File: src/rtl/crc32_pkg.sv
// Shared constants and FSM state type for the CRC-32 frame checker and the
// future generator block.
package crc32_pkg;

    localparam logic [31:0] CRC32_POLY_REFL = 32'hEDB88320;
    localparam logic [31:0] CRC32_INIT      = 32'hFFFFFFFF;
    localparam logic [31:0] CRC32_RESIDUE   = 32'hDEBB20E3;
    localparam int          CRC32_MIN_LEN   = 5;

    typedef enum logic [1:0] {
        ST_IDLE = 2'd0,
        ST_BUSY = 2'd1,
        ST_DONE = 2'd2
    } crc32_state_e;

endpackage

File: src/rtl/crc32_byte_step.sv
// One-byte reflected CRC-32 update: crc_out = (crc_in >> 8) ^ T[crc_in[7:0] ^ data].
// Computed bit-serially; this unrolls to the same XOR network as the table form.
module crc32_byte_step
    import crc32_pkg::*;
(
    input  logic [31:0] crc_in,
    input  logic [7:0]  data,
    output logic [31:0] crc_out
);

    logic [31:0] c;

    always_comb begin
        c = crc_in ^ {24'h000000, data};
        for (int i = 0; i < 8; i++) begin
            c = c[0] ? ((c >> 1) ^ CRC32_POLY_REFL) : (c >> 1);
        end
        crc_out = c;
    end

endmodule

File: src/rtl/crc32_check.sv
// Streaming CRC-32 frame checker: consumes frame bytes (FCS included) and holds a
// registered verdict until the consumer takes it. Optional error counter: CRC32_CHECK_ERRCNT_EN.
module crc32_check
    import crc32_pkg::*;
#(
    parameter int LEN_W = 16
) (
    input  logic             clk,
    input  logic             rst_n,
    input  logic             in_valid,
    output logic             in_ready,
    input  logic [7:0]       in_data,
    input  logic             in_last,
    output logic             res_valid,
    input  logic             res_ready,
    output logic             res_ok,
    output logic             res_short,
    output logic [LEN_W-1:0] res_len,
    output logic [31:0]      res_residue,
`ifdef CRC32_CHECK_ERRCNT_EN
    output logic [15:0]      err_cnt,
`endif
    output crc32_state_e     dbg_state_o
);

    // Both streams are valid/ready: a transfer happens on the rising edge where
    // valid && ready; the producer keeps its payload stable until then.

    localparam logic [LEN_W-1:0] MIN_LEN = LEN_W'(CRC32_MIN_LEN);

    crc32_state_e     state_q, state_d;
    logic [31:0]      crc_q, crc_d, crc_base, crc_step;
    logic [LEN_W-1:0] cnt_q, cnt_d, cnt_base, cnt_inc;
    logic             res_valid_q, res_valid_d;
    logic             res_ok_q, res_ok_d;
    logic             res_short_q, res_short_d;
    logic [LEN_W-1:0] res_len_q, res_len_d;
    logic [31:0]      res_residue_q, res_residue_d;
    logic             xfer, res_hs, frame_short;

    // FSM: state register
    always_ff @(posedge clk) begin
        if (!rst_n) begin
            state_q <= ST_IDLE;
        end else begin
            state_q <= state_d;
        end
    end

    // FSM: next state
    always_comb begin
        state_d = state_q;
        case (state_q)
            ST_IDLE, ST_BUSY: begin
                if (xfer) begin
                    state_d = in_last ? ST_DONE : ST_BUSY;
                end
            end
            ST_DONE: begin
                if (res_ready) begin
                    state_d = ST_IDLE;
                end
            end
            default: state_d = ST_IDLE;
        endcase
    end

    // FSM: outputs. Holding a result blocks input, so the DONE->IDLE cycle never accepts a byte.
    always_comb begin
        in_ready    = !res_valid_q;
        xfer        = in_valid && in_ready;
        res_hs      = res_valid_q && res_ready;
        dbg_state_o = state_q;
    end

    crc32_byte_step u_step (
        .crc_in  (crc_base),
        .data    (in_data),
        .crc_out (crc_step)
    );

    // The first byte of a frame starts from the init value, never from a stale register.
    always_comb begin
        crc_base    = (state_q == ST_BUSY) ? crc_q : CRC32_INIT;
        cnt_base    = (state_q == ST_BUSY) ? cnt_q : '0;
        cnt_inc     = (&cnt_base) ? cnt_base : cnt_base + LEN_W'(1);
        frame_short = (cnt_inc < MIN_LEN);
    end

    always_comb begin
        crc_d         = crc_q;
        cnt_d         = cnt_q;
        res_valid_d   = res_valid_q;
        res_ok_d      = res_ok_q;
        res_short_d   = res_short_q;
        res_len_d     = res_len_q;
        res_residue_d = res_residue_q;
        if (xfer) begin
            if (in_last) begin
                crc_d         = CRC32_INIT;
                cnt_d         = '0;
                res_valid_d   = 1'b1;
                res_len_d     = cnt_inc;
                res_residue_d = crc_step;
                res_short_d   = frame_short;
                res_ok_d      = !frame_short && (crc_step == CRC32_RESIDUE);
            end else begin
                crc_d = crc_step;
                cnt_d = cnt_inc;
            end
        end else if (res_hs) begin
            res_valid_d = 1'b0;
        end
    end

    always_ff @(posedge clk) begin
        if (!rst_n) begin
            crc_q         <= CRC32_INIT;
            cnt_q         <= '0;
            res_valid_q   <= 1'b0;
            res_ok_q      <= 1'b0;
            res_short_q   <= 1'b0;
            res_len_q     <= '0;
            res_residue_q <= '0;
        end else begin
            crc_q         <= crc_d;
            cnt_q         <= cnt_d;
            res_valid_q   <= res_valid_d;
            res_ok_q      <= res_ok_d;
            res_short_q   <= res_short_d;
            res_len_q     <= res_len_d;
            res_residue_q <= res_residue_d;
        end
    end

    assign res_valid   = res_valid_q;
    assign res_ok      = res_ok_q;
    assign res_short   = res_short_q;
    assign res_len     = res_len_q;
    assign res_residue = res_residue_q;

`ifdef CRC32_CHECK_ERRCNT_EN
    logic [15:0] err_cnt_q, err_cnt_d;

    // Counts rejected frames as they are handed off; sticks at all-ones.
    always_comb begin
        err_cnt_d = err_cnt_q;
        if (res_hs && !res_ok_q && (err_cnt_q != 16'hFFFF)) begin
            err_cnt_d = err_cnt_q + 16'd1;
        end
    end

    always_ff @(posedge clk) begin
        if (!rst_n) begin
            err_cnt_q <= 16'h0000;
        end else begin
            err_cnt_q <= err_cnt_d;
        end
    end

    assign err_cnt = err_cnt_q;
`endif

    a_res_stable: assert property (@(posedge clk) disable iff (!rst_n)
        (res_valid && !res_ready) |=> (res_valid && $stable({res_ok, res_short, res_len, res_residue})));

endmodule

File: config.mk
export PLATFORM = ihp-sg13g2
export DESIGN_NAME = crc32_check
export DESIGN_NICKNAME = d
export VERILOG_FILES = /design/src/rtl/crc32_pkg.sv /design/src/rtl/crc32_byte_step.sv /design/src/rtl/crc32_check.sv
export SDC_FILE = /design/constraint.sdc
export NUM_CORES = 1
export LEC_CHECK = 0
export ABC_AREA = 1
export BUFFER_PORTS_ARGS = -buffer_cell sg13g2_buf_2
export CAP_MARGIN = 10
export CORE_MARGIN = 18
export CORE_UTILIZATION = 35
export CTS_CLUSTER_DIAMETER = 120
export DETAILED_ROUTE_END_ITERATION = 7
export PLACE_DENSITY = 0.67
export SKIP_LAST_GASP = 1
export SYNTH_ARGS = -nofsm -noshare
export SYNTH_HDL_FRONTEND = slang
export SYNTH_SLANG_ARGS = --single-unit
export TNS_END_PERCENT = 100
File: constraint.sdc
create_clock -name clk -period 2 [get_ports clk]
set_clock_uncertainty 0.1 [all_clocks]
set_input_delay 0.2 -clock clk [delete_from_list [all_inputs] [get_ports clk]]
set_output_delay 0.2 -clock clk [all_outputs]
set_load 0.02 [all_outputs]
Word-level counts from Yosys, hierarchy flattened
Index checks and enable logic that the tools add are counted.
{ "totals": {"ff_bits": 101, "in_bits": 13, "output_inout_bits": 54, "word_cells": 57} }
{ "classes": {"add_sub_neg": 1, "order_cmp": 1, "eq_ne": 6, "muxes": 20, "bitwise_logic": 9, "reduce_logical": 12} }
{ "ops": {"columns": ["op", "count"], "rows": [
  ["$mux 32", 10],
  ["$not 13->14", 8],
  ["$mux 16", 3],
  ["$eq 32x32->1 const B", 1],
  ["$xor 32x8->32", 1],
  ["$add 16x1->16 const B", 1],
  ["$lt 16x3->1 const B", 1],
  ["$reduce_and 16->1", 1],
  ["$mux 2", 3],
  ["$ne 2x2->1 const B", 3],
  ["$reduce_and 2->1", 3],
  ["$pmux 2 s2", 1],
  ["$logic_and 1x1->1", 3],
  ["$mux 1", 3],
  ["$eq 2x1->1 const B", 1],
  ["$eq 2x2->1 const B", 1],
  ["$logic_not 1->1", 2],
  ["$logic_not 2->1", 1],
  ["$reduce_bool 2->1", 1],
  ["$reduce_or 2->1", 1]
]} }

Depth between registers and ports, before layout
Gate-level depths: netlist of the first run.
{ "logic_depth": {"depth_word": 21, "mapped_depth": 22, "depth_no_buf": 20} }

Hierarchy
A second synthesis of the first run with hierarchy kept.
{ "unflattened": {"cells_unflattened": 701, "hier_area_um2": 10360.7} }
{ "modules_own_cells": {"columns": ["mod", "n_inst", "cells_each", "area_each_um2", "seq_area_each_um2"], "rows": [
  ["crc32_check", 1, 576, 8901.9, 4947.9],
  ["crc32_byte_step", 1, 125, 1458.8, 0.0]
]} }

Worst setup path after synthesis of the first run
No wires, ideal clock.
{ "synth_timing": {"path_kind": "register to register", "start": "reg state_q[0], in the netlist dbg_state_o[0]", "end": "reg res_ok_q, in the netlist res_ok", "setup_ns": 0.117, "arrival_time_ns": 1.903, "t_required_ns": 1.783, "slack_ns": -0.120, "path_stages_with_launch": 15, "path_buffers": 2, "period_less_slack_ns": 2.120, "cell_sequence": "dfrbpq_1 -> inv_4 -> nor2_2 -> buf_8 -> nand2b_1 -> xor2_1 -> buf_1 -> xor2_1 -> xnor2_1 -> xor2_1 -> xnor2_1 -> nand3b_1 -> nor3_2 -> nand2_1 -> nand2_1"} }
{ "synth_between": {"elab_chain_cells": 19, "word_cells_on_any_way": 27, "cone_classes": "add/sub: 1; order compare: 1; eq/ne: 2; mux: 11; bitwise: 9; reduce/logical: 3"} }
{ "synth_rtl": {"columns": ["item", "line", "source"], "rows": [
  ["start: declaration", "crc32_check.sv:31", "crc32_state_e state_q, state_d;"],
  ["start signal: assignment", "crc32_check.sv:46", "state_q <= state_d;"],
  ["$eq 2x1->1 *", "crc32_check.sv:84, crc32_check.sv:85", null],
  ["branches (longest 17 deep; another with $add 16x1->16)", null, null],
  ["$logic_and 1x1->1 *", "crc32_check.sv:106", "res_ok_d = !frame_short && (crc_step == CRC32_RESIDUE);"],
  ["end signal: assignment", "crc32_check.sv:129", "res_ok_q <= res_ok_d;"],
  ["end: declaration", "crc32_check.sv:35", "logic res_ok_q, res_ok_d;"]
]} }
Mark *: on every way between the ends.
A chain may end at the register's enable or synchronous reset.

Worst setup path after layout of the first run
Same ends and word-level chain as after synthesis.

==> results of run 1 <==
-- kinds of logic after synthesis --
kind of cell,after synthesis,share of synthesized area (%)
AOI/OAI and AO/OA,136,12.9
xor gates and xnor gates,79,11.9
and+or+nand+nor,210,17.2
buffers and inverters,92,6.69
DFF,101,51.2
other,1,0.0752
-- per-stage QoR --
stage | util [%] | power, µW | instance area [µm²]
after CTS | 46.1 | 5590 | 12400
after floorplan | - | 3380 | 10400
final | 47.3 | 5610 | 12700
after detailed placement | 42.5 | 3690 | 11400
after global placement | 42.5 | 3690 | 11400
after global routing | 47.3 | 5820 | 12700
-- worst reg2reg max path: cells and delay by family (launching register included) --
kind | cells | stage delay, ps
DFF | 1 | 210
xor gates and xnor gates | 2 | 270
buffers and inverters | 6 | 440
and+or+nand+nor | 10 | 890
-- where the power goes --
part | switching (µW) | total [µW] | internal, µW
Combinational | 516 | 864 | 348
Sequential | 44.6 | 2890 | 2840
Clock | 622 | 1860 | 1240
-- worst paths after layout --
| check | depth (start not counted) | from | endpoint |
|---|---|---|---|
| hold reg to reg | 2 | res_residue[12] | res_residue[12] |
| setup reg to reg | 18 | dbg_state_o[0] | res_ok |
| setup / recovery | 18 | dbg_state_o[0] | res_ok |
| hold / removal | 4 | res_ready | dbg_state_o[1] |
-- routing by layer --
| metal | vias to the layer above | part of all wire [%] | routed length [µm] | GRT usage, % |
|---|---|---|---|---|
| Metal5 | - | 0 | 0 | 0 |
| Metal3 | 51 | 44 | 8820 | 10.6 |
| Metal4 | 0 | 1.8 | 359 | 0.119 |
| Metal2 | 2016 | 54 | 10700 | 15.9 |
| Metal1 | 2560 | - | - | - |
-- repair_timing --
action                     in CTS  in global routing
pin swaps                       4                 31
hold buffers                    1                  0
hold endpoints to repair        2                  0
setup buffers                  11                 29
setup endpoints to repair      14                 43
resized for setup               2                 29
-- flip-flops by register name, indices dropped and copies added, names as in the netlist --
register / flops
dbg_state_o: 2
res_len: 16
cnt_q: 16
res_valid: 1
res_ok: 1
res_short: 1
crc_q: 32
res_residue: 32
-- cell usage in the layout, fill, tap and decap left out --
master / n
nand2b_1: 16
nand2_2: 6
nand2b_2: 1
nand4_1: 7
buf_1: 123
nor2b_1: 2
a21oi_1: 44
inv_8: 1
buf_16: 16
inv_4: 1
nor2_1: 46
buf_8: 6
buf_4: 2
buf_2: 81
nor2b_2: 2
dfrbpq_2: 2
nand3b_1: 2
dfrbpq_1: 99
nor3_1: 1
nand3_1: 14
inv_2: 3
o21ai_1: 86
xor2_1: 28
inv_1: 63
a22oi_1: 6
nor2_2: 5
dlygate4sd3_1: 1
xnor2_1: 51
nor3_2: 5
nand2_1: 103
tiehi: 101
-- area by class of cell --
| type | instances | area, µm² |
|---|---|---|
| multi-input cells | 425 | 4120 |
| inverters | 57 | 334 |
| tie cells | 101 | 733 |
| flip-flops and latches | 101 | 4950 |
| fillers | 1613 | 14200 |
| repair buffers | 208 | 1760 |
| clock inverters | 11 | 59.9 |
| clock buffers | 21 | 778 |
==> impl_metrics.json, run 1 <==
{
  "first_iter_violations": 279,
  "regToRegSetupSlack_ps": -20,
  "synthToLayoutAreaGrowth_pct": 31.9,
  "die-area_mm2": 0.0408,
  "path_delay_family": "simple AND/OR/NAND/NOR gates",
  "tap-cell-count": 0,
  "cts_buffer_depth": 2,
  "fin_crit_sh_pct": 101,
  "wl_per_cell_um": 21.5,
  "coreArea_mm2": 0.0269,
  "grt_usage_pct": 6.50,
  "vdd_drop_max_uv": 5960,
  "yosysSeqAreaShare_pct": 51.2,
  "root_buffer": "buf_8",
  "hold_ws_ps": 28.6,
  "setup_violations": 1,
  "grt_pass1_wl_um": 30600,
  "post-place-ws_ps": -75.3,
  "drc": 0,
  "yosysTopAreaCell": "dfrbpq_1",
  "antenna_found_initial": 0,
  "yosys_warnings": 1,
  "relSlewSlack_pct": 90.6,
  "die_h_um": 202,
  "dp_hpwl_um": 15500,
  "crit_top_cell": "buf_8",
  "endpoint_kind": "flip-flop",
  "syn_inst": 619,
  "fmax_mhz": 494,
  "cp-start-kind": "flip-flop",
  "hold_violations": 0,
  "netlist.area_leader.share_pct": 51.2,
  "wl_um": 19900,
  "violations": "max-fanout violations, negative setup slack",
  "drv_cap": 0,
  "cpMaxStageDelayCell": "dfrbpq_2",
  "layout.nets": 924,
  "crit_chain": "inv_4, nor2_2, buf_8, buf_8, nand2b_1, xor2_1, inv_1, nand2_1, nand2_2, buf_8, buf_1, xor2_1, nand4_1, nor2_1, nand3_1, nor3_2, nand2_2, nand2_1",
  "fp.dieW_um": 202,
  "cp_slowest_stage_delay_ps": 210,
  "arrival_ps": 2110,
  "grt_setup_unrepaired": "true",
  "gp_congestion": 0.494,
  "p_leak_uw": 0.951,
  "n_antenna_cell": 0,
  "vias_per_cell": 5.01,
  "clkTransAtPathRegs_ps": 30,
  "ios": 67,
  "synth_commonest_cells": "nand2_1 (109), dfrbpq_1 (101), o21ai_1 (86)",
  "period_minus_slack_ps": 2020,
  "fanout_violations": 1,
  "p_per_area_mw_per_mm2": 441,
  "clkSinkCount": 101,
  "cts_tree": "built",
  "synth_area_mm2": 0.00966,
  "ys_ff_latch": 101,
  "worstMarginPinSlew_ps": 236,
  "dr.pass1.iters": 4,
  "worst_slack_ps": -24.5,
  "ys.flop_type": "dfrbpq_1",
  "ant_nets": 0,
  "dp.cells": 854,
  "path_class": "flip-flop to flip-flop",
  "syn_avg_cell_area_um2": 15.6,
  "row_count": 43,
  "h-tree-depth": 4,
  "synth_area_leaders": "dfrbpq_1 (51%), nand2_1 (8.2%), o21ai_1 (8.1%), xnor2_1 (7.7%), xor2_1 (4.2%)",
  "layout-drive-gt1-share_pct": 14.2,
  "grt_pass1_vias": 4776,
  "hp-class": "input pin to flip-flop",
  "port_buffers": 66,
  "yosysMostFrequentCell": "nand2_1",
  "worst_ep_required_time_ps": 2080,
  "grt_overflow_total": 0,
  "clk_latency_ps": 300,
  "final_cells": 924,
  "crit_path_max_fanout": 8,
  "drv_slew": 0,
  "critical_path_buf_inv_count": 6,
  "run_status": "finished, violations left",
  "num_vias": 4627,
  "cts_inserted_buffers": 17,
  "grt_max_degree": 17,
  "tns_ps": -24.5,
  "initial_core_util_pct": 35.9,
  "synth_cell_types": 25
}
(Power assumes the default switching activity.)
==> inputs of run 2 (changes only) <==
Settings changed: CAP_MARGIN 10 to default, RECOVER_POWER from default to 25.
==> run 2 against run 1 <==
Compared with the run above: critical path depth is the same; power is essentially flat; sequential cell count is the same; maximum frequency is essentially flat; cell area shrank 0.43%; sequential power is essentially flat; global-route usage is the same; utilization shrank 0.20 points; worst setup slack gained 0.61 ps; register-to-register slack is essentially flat; the flow still finishes with violations (max-fanout violations, negative setup slack).
==> impl_metrics.json, run 2 (synthesis results as in run 1) <==
{
  "synthToLayoutAreaGrowth_pct": 31.3,
  "h-tree-depth": 4,
  "layout-drive-gt1-share_pct": 10.9,
  "wl_um": 19900,
  "die-area_mm2": 0.0408,
  "coreArea_mm2": 0.0269,
  "mostFrequentLayoutCells": "buf_1 (153), nand2_1 (103), tiehi (101)",
  "final_cells": 924,
  "tap-cell-count": 0,
  "fmax_mhz": 494,
  "cts_buffer_depth": 2,
  "grt_overflow_total": 0,
  "relSlewSlack_pct": 90.5,
  "cts_tree": "built",
  "n_antenna_cell": 0,
  "fill_cells": 1625,
  "worst_ep_required_time_ps": 2080,
  "drv_cap": 0,
  "worstMarginPinSlew_ps": 238,
  "vdd_drop_max_uv": 5980,
  "clkTransAtPathRegs_ps": 30,
  "cp-start-kind": "flip-flop",
  "dp_hpwl_um": 15500,
  "p_leak_uw": 0.951,
  "hold_ws_ps": 27.8,
  "grt_usage_pct": 6.50,
  "clk_latency_ps": 300,
  "row_count": 43,
  "dp.cells": 854,
  "initial_core_util_pct": 35.9,
  "layout.nets": 924,
  "cp_slowest_stage_delay_ps": 210,
  "num_vias": 4615,
  "hold_violations": 0,
  "final_common_cell": "buf_1",
  "p_per_area_mw_per_mm2": 442,
  "p_total_uw": 5610,
  "fin_crit_sh_pct": 101,
  "ios": 67,
  "post-place-ws_ps": -75.3,
  "ant_nets": 0,
  "cpMaxStageDelayCell": "dfrbpq_2",
  "cts_inserted_buffers": 17,
  "dr.pass1.iters": 4,
  "grt_pass1_vias": 4776,
  "gp_congestion": 0.494,
  "crit_chain": "inv_4, nor2_2, buf_8, buf_8, nand2b_1, xor2_1, inv_1, nand2_1, nand2_2, buf_8, buf_1, xor2_1, nand4_1, nor2_1, nand3_1, nor3_2, nand2_2, nand2_1",
  "setup_violations": 1,
  "antenna_found_initial": 0,
  "crit_top_cell": "buf_8",
  "fanout_violations": 1,
  "wl_per_cell_um": 21.5,
  "worst_slack_ps": -23.9,
  "crit_path_max_fanout": 8,
  "first_iter_violations": 230,
  "clkSinkCount": 101,
  "arrival_ps": 2110,
  "fp.dieW_um": 202,
  "period_minus_slack_ps": 2020,
  "port_buffers": 66,
  "violations": "max-fanout violations, negative setup slack",
  "path_class": "flip-flop to flip-flop",
  "endpoint_kind": "flip-flop",
  "grt_max_degree": 17,
  "grt_setup_unrepaired": "true",
  "hp-class": "input pin to flip-flop",
  "grt_pass1_wl_um": 30600,
  "run_status": "finished, violations left",
  "drv_slew": 0,
  "die_h_um": 202,
  "vias_per_cell": 4.99,
  "root_buffer": "buf_8",
  "drc": 0
}
## run 2: critical path: cells and delay by family, from the launching register on
| kind | cells | cell delay [ps] |
|---|---|---|
| xor gates and xnor gates | 2 | 270 |
| buffers and inverters | 6 | 440 |
| DFF | 1 | 210 |
| and+or+nand+nor | 10 | 880 |
## run 2: stage by stage
stage / utilization, % / setup TNS (ps) / cell area, µm²
5_1_grt: 47.1 / -1760 / 12700
6_report: 47.1 / -23.9 / 12700
3_3_place_gp: 42.5 / -36.6 / 11400
3_5_place_dp: 42.5 / -126 / 11400
4_1_cts: 46.1 / -16.8 / 12400
2_1_floorplan: - / -53.3 / 10400
## run 2: final cells by class
type	instances	area (µm²)	share of cell area, %
Sequential cell	101	4950	39.1
Clock buffer	21	778	6.14
Clock inverter	11	59.9	0.472
Multi-Input combinational cell	425	4120	32.5
Inverter	57	334	2.63
Tie cell	101	733	5.78
Timing Repair Buffer	208	1710	13.5
## run 2: final timing paths
path              depth (start not counted)            start  slack, ps              end
setup / recovery                         18   dbg_state_o[0]        -20           res_ok
hold / removal                            4        res_ready         30   dbg_state_o[1]
setup reg to reg                         18   dbg_state_o[0]        -20           res_ok
hold reg to reg                           2  res_residue[12]        190  res_residue[12]
## run 2: what timing repair did
action,in CTS,in global routing
endpoints found under the setup margin,14,43
setup buffers,11,29
pin swaps,4,31
hold buffers,1,0
gates resized for setup,2,29
hold endpoints to repair,2,0
cloned,0,0
## run 2: metal layers
layer	wire length (µm)	track usage, %
Metal5	0	0
Metal4	365	0.119
Metal3	8820	10.6
Metal2	10700	15.9
## run 2: report_power, final
group / switching [µW] / internal, µW
sequential: 44.2 / 2840
combinational: 516 / 343
clock: 624 / 1240
total: 1180 / 4420
==> inputs of run 3 (changes only) <==
Settings changed: ABC_AREA 1 to default, CORE_MARGIN 18 to default, SLEW_MARGIN from default to 20.
==> run 3 against run 2 <==
Compared with the run above: the run ends with max-fanout violations unresolved; synthesized area up 9.5%; cell area up 2.1%; clock-buffer cell count down 4; sequential power about the same; utilization down 3.2 points; worst setup slack better by 110 ps; clock power about the same; die area up 6.7%; register-to-register slack better by 110 ps; final cell count down 1.7%; worst hold slack better by 24 ps.
==> impl_metrics.json, run 3 <==
{
  "worst_ep_required_time_ps": 2070,
  "synthToLayoutAreaGrowth_pct": 22.4,
  "coreArea_mm2": 0.0295,
  "final_common_cell": "buf_1",
  "grt_pass1_wl_um": 32800,
  "num_vias": 4946,
  "grt_pass1_vias": 5113,
  "path_class": "flip-flop to flip-flop",
  "cts_buffer_depth": 2,
  "layout-drive-gt1-share_pct": 6.83,
  "worstMarginPinSlew_ps": 380,
  "n_antenna_cell": 0,
  "syn_inst": 670,
  "antenna_found_initial": 0,
  "clkTransAtPathRegs_ps": 30,
  "setup_violations": 0,
  "final_cells": 908,
  "h-tree-depth": 4,
  "relSlewSlack_pct": 84.9,
  "clk_latency_ps": 300,
  "drc": 0,
  "grt_max_degree": 17,
  "fin_crit_sh_pct": 95.9,
  "netlist.area_leader.share_pct": 46.8,
  "hold_buffers": 0,
  "p_per_area_mw_per_mm2": 433,
  "ys_ff_latch": 101,
  "cpMaxStageDelayCell": "dfrbpq_1",
  "wl_metal4_um": 549,
  "fmax_mhz": 521,
  "crit_top_cell": "xor2_1",
  "critical_path_buf_inv_count": 2,
  "die-area_mm2": 0.0436,
  "arrival_ps": 1990,
  "yosysTopAreaCell": "dfrbpq_1",
  "dr.pass1.iters": 4,
  "path_delay_family": "simple AND/OR/NAND/NOR gates",
  "yosys_warnings": 1,
  "fp.dieW_um": 209,
  "vias_per_cell": 5.45,
  "root_buffer": "buf_8",
  "cp_slowest_stage_delay_ps": 220,
  "cp-start-kind": "flip-flop",
  "synth_cell_types": 32,
  "initial_core_util_pct": 35.9,
  "clkSinkCount": 101,
  "wl_um": 21100,
  "crit_path_max_fanout": 6,
  "syn_avg_cell_area_um2": 15.8,
  "port_buffers": 66,
  "metal3WireLength_um": 9820,
  "die_h_um": 209,
  "p_leak_uw": 1.09,
  "hold_violations": 0,
  "layout.nets": 912,
  "endpoint_kind": "flip-flop",
  "period_minus_slack_ps": 1920,
  "ios": 67,
  "vdd_drop_max_uv": 8780,
  "grt_overflow_total": 0,
  "run_status": "finished, violations left",
  "row_count": 45,
  "wl_metal2_um": 10700,
  "hp-class": "input pin to flip-flop",
  "ys.flop_type": "dfrbpq_1",
  "fanout_violations": 1,
  "drv_cap": 0,
  "dp_hpwl_um": 17000,
  "yosysSeqAreaShare_pct": 46.8,
  "synth_commonest_cells": "dfrbpq_1 (101), nand2_1 (95), xnor2_1 (93)",
  "grt_usage_pct": 6.52,
  "crit_chain": "nand2b_2, buf_1, nor2_1, xnor2_1, xor2_1, buf_2, xor2_1, nor3_1, nand3_1, or3_1, o21ai_1",
  "tns_ps": 0,
  "violations": "max-fanout violations",
  "wl_per_cell_um": 23.2,
  "yosysMostFrequentCell": "dfrbpq_1",
  "ant_nets": 0,
  "synth_area_mm2": 0.0106,
  "top_layer_used": "Metal5",
  "tap-cell-count": 0,
  "cts_inserted_buffers": 17,
  "gp_congestion": 0.499,
  "synth_area_leaders": "dfrbpq_1 (47%), xnor2_1 (13%), nand2_1 (6.5%), o21ai_1 (6.2%), nor2_1 (4.6%)",
  "dp.cells": 871,
  "mostFrequentLayoutCells": "buf_1 (127), dfrbpq_1 (101), tiehi (101)",
  "first_iter_violations": 265,
  "cts_tree": "built",
  "drv_slew": 0
}
[run 3: changes by cell type after synthesis, sizes merged, moves of 9 or more]
| cell | before | now |
|---|---|---|
| nand2 | 109 | 95 |
| inv | 57 | 20 |
| a21oi | 44 | 26 |
| nor2 | 51 | 68 |
| o21ai | 86 | 72 |
| a22oi | 6 | 23 |
| xnor2 | 51 | 93 |
| a21o | 0 | 9 |
| buf | 35 | 57 |
[run 3: final timing paths]
check                  start              end  slack (ps)  depth (start not counted)
max           dbg_state_o[0]           res_ok          80                         11
min                res_ready   dbg_state_o[1]          50                          4
max reg2reg   dbg_state_o[0]           res_ok          80                         11
min reg2reg  res_residue[15]  res_residue[15]         180                          2
[run 3: metal layers]
metal | global-route usage [%] | vias up
Metal1 | - | 2638
Metal4 | 0 | 2
Metal2 | 15.4 | 2222
Metal3 | 11.1 | 84
Metal5 | 0 | -
[run 3: worst reg2reg max path: stages, from the launching register on]
cell and delay, ps:
dfrbpq_1 220, nand2b_2 130, buf_1 100, nor2_1 80, xnor2_1 210, xor2_1 160
buf_2 130, xor2_1 180, nor3_1 150, nand3_1 110, or3_1 150, o21ai_1 80
[run 3: cell families after synthesis]
family	count (synthesis)	synth area share, %
compound gates	131	12.0
xor+xnor	115	15.8
buf+inv	77	5.87
flops	101	46.8
mux	6	1.03
other cells	1	0.0687
simple gates	239	18.5
[run 3: report_power, final]
group	total (µW)	switching, µW	internal [µW]
Combinational	864	520	344
Sequential	2890	58.0	2830
Clock	1840	629	1210
Total	5600	1210	4390
[run 3: timing repair]
action	4_1_cts	5_1_grt
setup buffers	1	8
pin swaps	1	5
gates cloned	0	0
endpoints found under the setup margin	1	3
resized for setup	0	5
[run 3: area by class of cell]
cell class | count | area [µm²]
clock inverter | 11 | 59.9
sequential | 101 | 4950
multi-input combinational | 491 | 5010
tie | 101 | 733
timing repair buffer | 167 | 1330
clock buffer | 17 | 749
inverter | 20 | 109
fill | 1824 | 16500
[run 3: metrics by stage]
step / hold WS [ps] / power [µW] / util, % / area (µm²) / setup slack (ps)
after CTS: 28.8 / 5640 / 43.9 / 12900 / 13.6
after global routing: 48.6 / 5810 / 43.9 / 12900 / -12.5
after global placement: 173 / 3770 / 41.1 / 12100 / 73.4
final: 52.3 / 5600 / 43.9 / 12900 / 81.9
after floorplan: 198 / 3470 / - / 11300 / 179
after detailed placement: 175 / 3780 / 41.1 / 12100 / 40.3
